**config.mk**
```make
export PLATFORM = asap7
export DESIGN_NAME = tx_link_scheduler
export DESIGN_NICKNAME = d
export VERILOG_FILES = /design/src/rtl/pcie_phy_pkg.sv /design/src/rtl/tx_link_scheduler.sv
export SDC_FILE = /design/constraint.sdc
export NUM_CORES = 1
export LEC_CHECK = 0
export BUFFER_PORTS_ARGS = -buffer_cell BUFx2_ASAP7_75t_R
export CAP_MARGIN = 20
export CELL_PAD_IN_SITES_DETAIL_PLACEMENT = 1
export CELL_PAD_IN_SITES_GLOBAL_PLACEMENT = 1
export CORE_ASPECT_RATIO = 0.5
export CORE_UTILIZATION = 44
export CORNER = TC
export CTS_CLUSTER_DIAMETER = 40
export DETAILED_ROUTE_END_ITERATION = 8
export GPL_ROUTABILITY_DRIVEN = 0
export PLACE_DENSITY = 0.94
export SYNTH_ARGS = -nofsm -noshare
export SYNTH_HDL_FRONTEND = slang
export SYNTH_SLANG_ARGS = --single-unit
```
**constraint.sdc**
```tcl
# times in ps, capacitances in fF
create_clock -name clk -period 360 [get_ports clk]
set_clock_uncertainty 20 [all_clocks]
set_input_delay 36 -clock clk [delete_from_list [all_inputs] [get_ports clk]]
set_output_delay 36 -clock clk [all_outputs]
set_load 3 [all_outputs]
```
**src/rtl/pcie_phy_pkg.sv**
```systemverilog
// Shared PHY definitions: ordered-set type encodings, per-type cycle
// costs and the transmit scheduler state encoding.
package pcie_phy_pkg;

  // One-hot ordered-set type codes as presented by the LTSSM.
  localparam logic [4:0] OS_TS1   = 5'b10000;
  localparam logic [4:0] OS_TS2   = 5'b01000;
  localparam logic [4:0] OS_EIOS  = 5'b00100;
  localparam logic [4:0] OS_EIEOS = 5'b00010;
  localparam logic [4:0] OS_FTS   = 5'b00001;

  // Framer cycles consumed per ordered set of each type.
  localparam int unsigned P_TS1   = 4;
  localparam int unsigned P_TS2   = 4;
  localparam int unsigned P_EIOS  = 1;
  localparam int unsigned P_EIEOS = 4;
  localparam int unsigned P_FTS   = 1;

  typedef enum logic [2:0] {
    IDLE    = 3'd0,
    OS_LOAD = 3'd1,
    OS_RUN  = 3'd2,
    PKT_RUN = 3'd3,
    PKT_END = 3'd4,
    GAP     = 3'd5
  } sched_state_t;

  // Cycles per ordered set; 0 flags an encoding that is not a legal one-hot type.
  function automatic int unsigned os_period(input logic [4:0] os_type);
    case (os_type)
      OS_TS1:   return P_TS1;
      OS_TS2:   return P_TS2;
      OS_EIOS:  return P_EIOS;
      OS_EIEOS: return P_EIEOS;
      OS_FTS:   return P_FTS;
      default:  return 0;
    endcase
  endfunction

endpackage

```
**src/rtl/tx_link_scheduler.sv**
```systemverilog
// Transmit-side scheduler: arbitrates LTSSM ordered-set bursts against DLL
// packets, one operation at a time with the LTSSM favoured at each boundary,
// and drives the frame generator's control inputs from registered outputs.
module tx_link_scheduler
  import pcie_phy_pkg::*;
#(
  parameter int LEN_W = 10,
  parameter int CNT_W = 16
) (
  input  logic             clk,
  input  logic             rst,
  input  logic             link_up,
  input  logic             os_req,
  input  logic [4:0]       os_type,
  input  logic [39:0]      os_data,
  input  logic [CNT_W-1:0] os_count,
  output logic             os_ack,
  output logic             os_busy,
  input  logic             pkt_req,
  input  logic             pkt_is_dllp,
  input  logic             pkt_nullify,
  input  logic [LEN_W-1:0] pkt_len,
  output logic             pkt_gnt,
  output logic             pkt_rd,
  output logic [63:0]      fg_ltssm_word,
  output logic             fg_tlp_sent,
  output logic             fg_dllp_sent,
  output logic             fg_null_sent,
  output logic             fg_framer_en,
  output logic             sched_err
);

  localparam logic [CNT_W+1:0] OS_ONE  = 1;
  localparam logic [LEN_W-1:0] LEN_ONE = 1;

  sched_state_t     state;
  logic [CNT_W+1:0] os_cnt;
  logic [LEN_W-1:0] len_cnt;
  logic             os_err_q;
  logic             pkt_null_q;

  logic             os_type_ok;
  logic             os_long;
  logic [CNT_W+1:0] os_budget;
  logic [15:0]      os_count16;
  logic             pkt_bad;

  // A four-cycle ordered set turns the repeat count into a budget by a 2-bit shift.
  assign os_type_ok = (os_period(os_type) != 0);
  assign os_long    = (os_period(os_type) == 4);
  assign os_budget  = os_long ? {os_count, 2'b00} : {2'b00, os_count};
  assign os_count16 = 16'(os_count);
  assign pkt_bad    = (pkt_is_dllp & pkt_nullify) | (pkt_len == '0);

  // Scheduler FSM; every output is registered and describes the state being entered.
  always_ff @(posedge clk or negedge rst) begin
    if (!rst) begin
      state         <= IDLE;
      os_cnt        <= '0;
      len_cnt       <= '0;
      os_err_q      <= 1'b0;
      pkt_null_q    <= 1'b0;
      os_ack        <= 1'b0;
      os_busy       <= 1'b0;
      pkt_gnt       <= 1'b0;
      pkt_rd        <= 1'b0;
      fg_ltssm_word <= '0;
      fg_tlp_sent   <= 1'b0;
      fg_dllp_sent  <= 1'b0;
      fg_null_sent  <= 1'b0;
      fg_framer_en  <= 1'b0;
      sched_err     <= 1'b0;
    end else begin
      os_ack  <= 1'b0;
      pkt_gnt <= 1'b0;
      if (os_req && !os_type_ok) begin
        sched_err <= 1'b1;
      end

      case (state)
        IDLE: begin
          if (os_req) begin
            state         <= OS_LOAD;
            os_ack        <= 1'b1;
            os_busy       <= 1'b1;
            os_err_q      <= !os_type_ok;
            os_cnt        <= os_budget;
            fg_ltssm_word <= os_type_ok ? {os_data, os_type, 3'b000, os_count16} : '0;
          end else if (pkt_req && link_up) begin
            pkt_gnt    <= 1'b1;
            len_cnt    <= pkt_len;
            pkt_null_q <= pkt_nullify & ~pkt_is_dllp;
            if (pkt_bad) begin
              sched_err <= 1'b1;
              state     <= GAP;
            end else begin
              state        <= PKT_RUN;
              fg_framer_en <= 1'b1;
              fg_tlp_sent  <= ~pkt_is_dllp;
              fg_dllp_sent <= pkt_is_dllp;
              pkt_rd       <= 1'b1;
            end
          end
        end

        OS_LOAD: begin
          fg_ltssm_word <= '0;
          if (os_err_q || os_cnt == '0) begin
            state   <= GAP;
            os_busy <= 1'b0;
          end else begin
            state <= OS_RUN;
          end
        end

        OS_RUN: begin
          if (os_cnt <= OS_ONE) begin
            state   <= GAP;
            os_busy <= 1'b0;
            os_cnt  <= '0;
          end else begin
            os_cnt <= os_cnt - OS_ONE;
          end
        end

        PKT_RUN: begin
          if (len_cnt <= LEN_ONE) begin
            state        <= PKT_END;
            len_cnt      <= '0;
            fg_tlp_sent  <= 1'b0;
            fg_dllp_sent <= 1'b0;
            pkt_rd       <= 1'b0;
            fg_null_sent <= pkt_null_q;
          end else begin
            len_cnt <= len_cnt - LEN_ONE;
          end
        end

        PKT_END: begin
          state        <= GAP;
          fg_framer_en <= 1'b0;
          fg_null_sent <= 1'b0;
        end

        GAP: begin
          state         <= IDLE;
          os_busy       <= 1'b0;
          pkt_rd        <= 1'b0;
          fg_ltssm_word <= '0;
          fg_tlp_sent   <= 1'b0;
          fg_dllp_sent  <= 1'b0;
          fg_null_sent  <= 1'b0;
          fg_framer_en  <= 1'b0;
        end

        default: begin
          state <= IDLE;
        end
      endcase
    end
  end

endmodule

```
==> impl_metrics.ini <==
[floorplanning]
die_y_um = 11.5
io_pins = 151
row_count = 35
start_util_pct = 44.6
dieArea_um2 = 243
fp.coreArea_um2 = 180
fp.dieW_um = 21.1

[final_layout]
num-nets-final = 1056
syn_to_final_growth_pct = 41.2
finish.utilization_pct = 63.0
nFillCells = 1389
drive_gt1_share_pct = 50.9
antenna_cells = 0
multi_input_area_um2 = 33.1
final_cell_mix = 349 x BUFx2, 103 x DFFASRHQNx1, 103 x TIEHIx1, 101 x INVx1, 61 x AO22x2
mostFrequentLayoutCell = BUFx2
seqCellArea_um2 = 39.0

[setup_path]
crit_chain = INVx4 -> OR3x1 -> NAND2x2 -> BUFx3 -> NOR2x2 -> BUFx6f -> AO22x2 -> BUFx2
required_ps = 393
r2r_end = fg_ltssm_word[57]
reg2reg_setup_slack_ps = -5
worstPathArrival_ps = 398
slowest_stage = DFFASRHQNx1
r2r-start = state[2]
max_stage_delay_ps = 83
path_delay_family = buffers and inverters
cp-start-kind = flop
worstRegToRegCells = 8
worstSetupPathType = flop to flop
cp_num_buf_inv = 4
cp_max_fo = 58
cp-end-kind = flop

[routing]
first_iter_violations = 168
drt_wl_total_um = 3000
ant_nets = 0
wire_per_inst_um = 2.85
vias_per_cell = 7.65
wl_m2_um = 904
route.vias.total = 8060
wl_m3_um = 1570
highest_layer = M5
detailroute.wirelength.m4_um = 407
drc = 0
first_pass_iters = 4

[sta]
maxSlewViolCount = 0
fin_ws_ps = -4.98
slew_headroom_pct = 25.9
fmax_ghz = 2.74
fin_crit_sh_pct = 101
setup_viol = 20
finalHoldViolations = 0
post-route-min-period_ps = 365
worst_pin_slew_ps = 237

[synth]
synth_fa_ha_area_share_pct = 0
synthDominantCellAreaShare_pct = 48.7
synth_cell_types = 45
synthXorXnorAreaFrac_pct = 0.400
yosysTopAreaCell = DFFASRHQNx1
ys_ff_latch = 103
synth_area_leaders = DFFASRHQNx1 49%, AO22x2 11%, INVx1 5.5%
yosys_warnings = 1
synth_compound_area_share_pct = 27.4
synth_area_um2 = 80.1
synth-seq-area-share_pct = 48.7
syn_inst = 528
syn_avg_cell_area_um2 = 0.152
synth_comb_area_leader = compound AO/OA/AOI/OAI gates
synthSimpleGateAreaFrac_pct = 13.5

[clock_tree]
cts_resized = 0
cts_sinks = 103
htree_levels = 3
cts_tree = built
clk_pin_slew_ps = 36
cts_buffers = 9
clock_path_buffers = 2
cts-root-buf = BUFx4
clock_latency_ps = 72

[power]
power.density_nw_per_um2 = 4290
irDropWorstVdd_mv = 1.89
power_leakage_nw = 98.9

[placement]
dpl.hpwl_um = 1530
numPortBuffers = 147
dp_slack_ps = 18.9

[min_path]
min_path_type = input port to flop
hp-start = os_count[9]
hold_end = fg_ltssm_word[9]
hold_depth = 4

[grt]
grt_max_degree = 62
grt_pass1_wl_um = 4160
grt_overflow = 0
grt_pass1_vias = 7205
track_usage_pct = 13.7

[run_status]
status = finished with violations
violations = negative setup slack

[job]
max_cap_viol_count = 0
-- registers in the layout, summed over array words and instances (netlist names) --
name and cells:
fg_dllp_sent 1, pkt_null_q 1, sched_err 1, fg_tlp_sent 1, fg_null_sent 1, os_err_q 1, pkt_rd 1, state 3
fg_framer_en 1, os_ack 1, os_cnt 18, fg_ltssm_word 61, pkt_gnt 1, os_busy 1, len_cnt 10
-- timing repair --
item,CTS,global route
endpoints found under the hold margin,137,21
hold buffers,170,33
setup buffers,0,3
setup endpoints to repair,0,50
-- worst max path at each step --
| stage | endpoint | cells after the start | startpoint |
|---|---|---|---|
| final | fg_ltssm_word[57] | 8 | state[2] |
| after global routing | fg_ltssm_word[59] | 8 | state[2] |
| after CTS | fg_ltssm_word[34] | 7 | state[2] |
| after detailed placement | os_cnt[10] | 5 | state[2] |
| after global placement | os_cnt[10] | 5 | state[2] |
| after floorplan | state[2] | 7 | os_cnt[9] |
-- cell families (layout without fill, tap and decap cells) --
kind of cell,Yosys count,count (layout)
buffers and inverters,138,489
xor gates and xnor gates,2,2
other,2,106
DFF,103,103
and+or+nand+nor,115,115
AOI/OAI and AO/OA,168,168
-- per-layer routing --
metal	track usage (%)	up-vias
M1	-	2652
M2	30.0	4419
M3	29.6	857
M4	3.45	132
M5	3.77	0
M6	0	0
M7	0	-
-- final cells by class --
| type | instances | area share [%] |
|---|---|---|
| clock buffers | 10 | 0.966 |
| clock inverters | 6 | 0.928 |
| inverters | 104 | 4.10 |
| multi-input cells | 285 | 29.3 |
| flip-flops and latches | 103 | 34.5 |
| well taps | 70 | 1.80 |
| tie cells | 106 | 4.10 |
| repair buffers | 369 | 24.3 |
-- worst min-delay path: cells and delay by family --
family	cells	cell delay [ps]
buf+inv	3	56
compound gates	1	20
-- Yosys cell counts (all sizes together) --
cell type,instances
BUF,34
AOI211,6
XOR2,1
AO21,25
TIELO,1
AO211,1
OR2,4
OR4,5
TIEHI,1
XNOR2,1
AND3,29
OA31,1
AO221,10
AOI21,7
OR5,1
NOR2,7
AND5,5
AO33,1
NOR3,1
OR3,8
OA211,3
AND2,17
AO222,3
OAI21,12
AO22,64
AO32,11
OAI22,10
AOI221,1
OA21,13
DFFASRHQN,103
INV,104
NAND2,20
AND4,18
-- metrics by stage --
| stage | hold WS [ps] | std cells | power [W] | TNS (ps) | cell area (um2) |
|---|---|---|---|---|---|
| 6_report | 0.654 | 1053 | 0.000486 | -53.0 | 113 |
| 5_1_grt | -0.317 | 1053 | 0.000495 | -125 | 113 |
| 4_1_cts | -30.5 | 1017 | 0.000469 | 0 | 111 |
| 3_5_place_dp | 34.8 | 831 | 0.000260 | 0 | 96.0 |
| 3_3_place_gp | 33.6 | 831 | 0.000259 | 0 | 96.0 |
| 2_1_floorplan | -5.16 | 632 | 0.000232 | 0 | 84.7 |
-- power by group --
group          internal [W]  total [W]  switching, W
Combinational     0.0000392  0.0000826     0.0000433
Clock             0.0000659   0.000200      0.000134
Sequential         0.000203   0.000203   0.000000441
(Power assumes the default switching activity.)
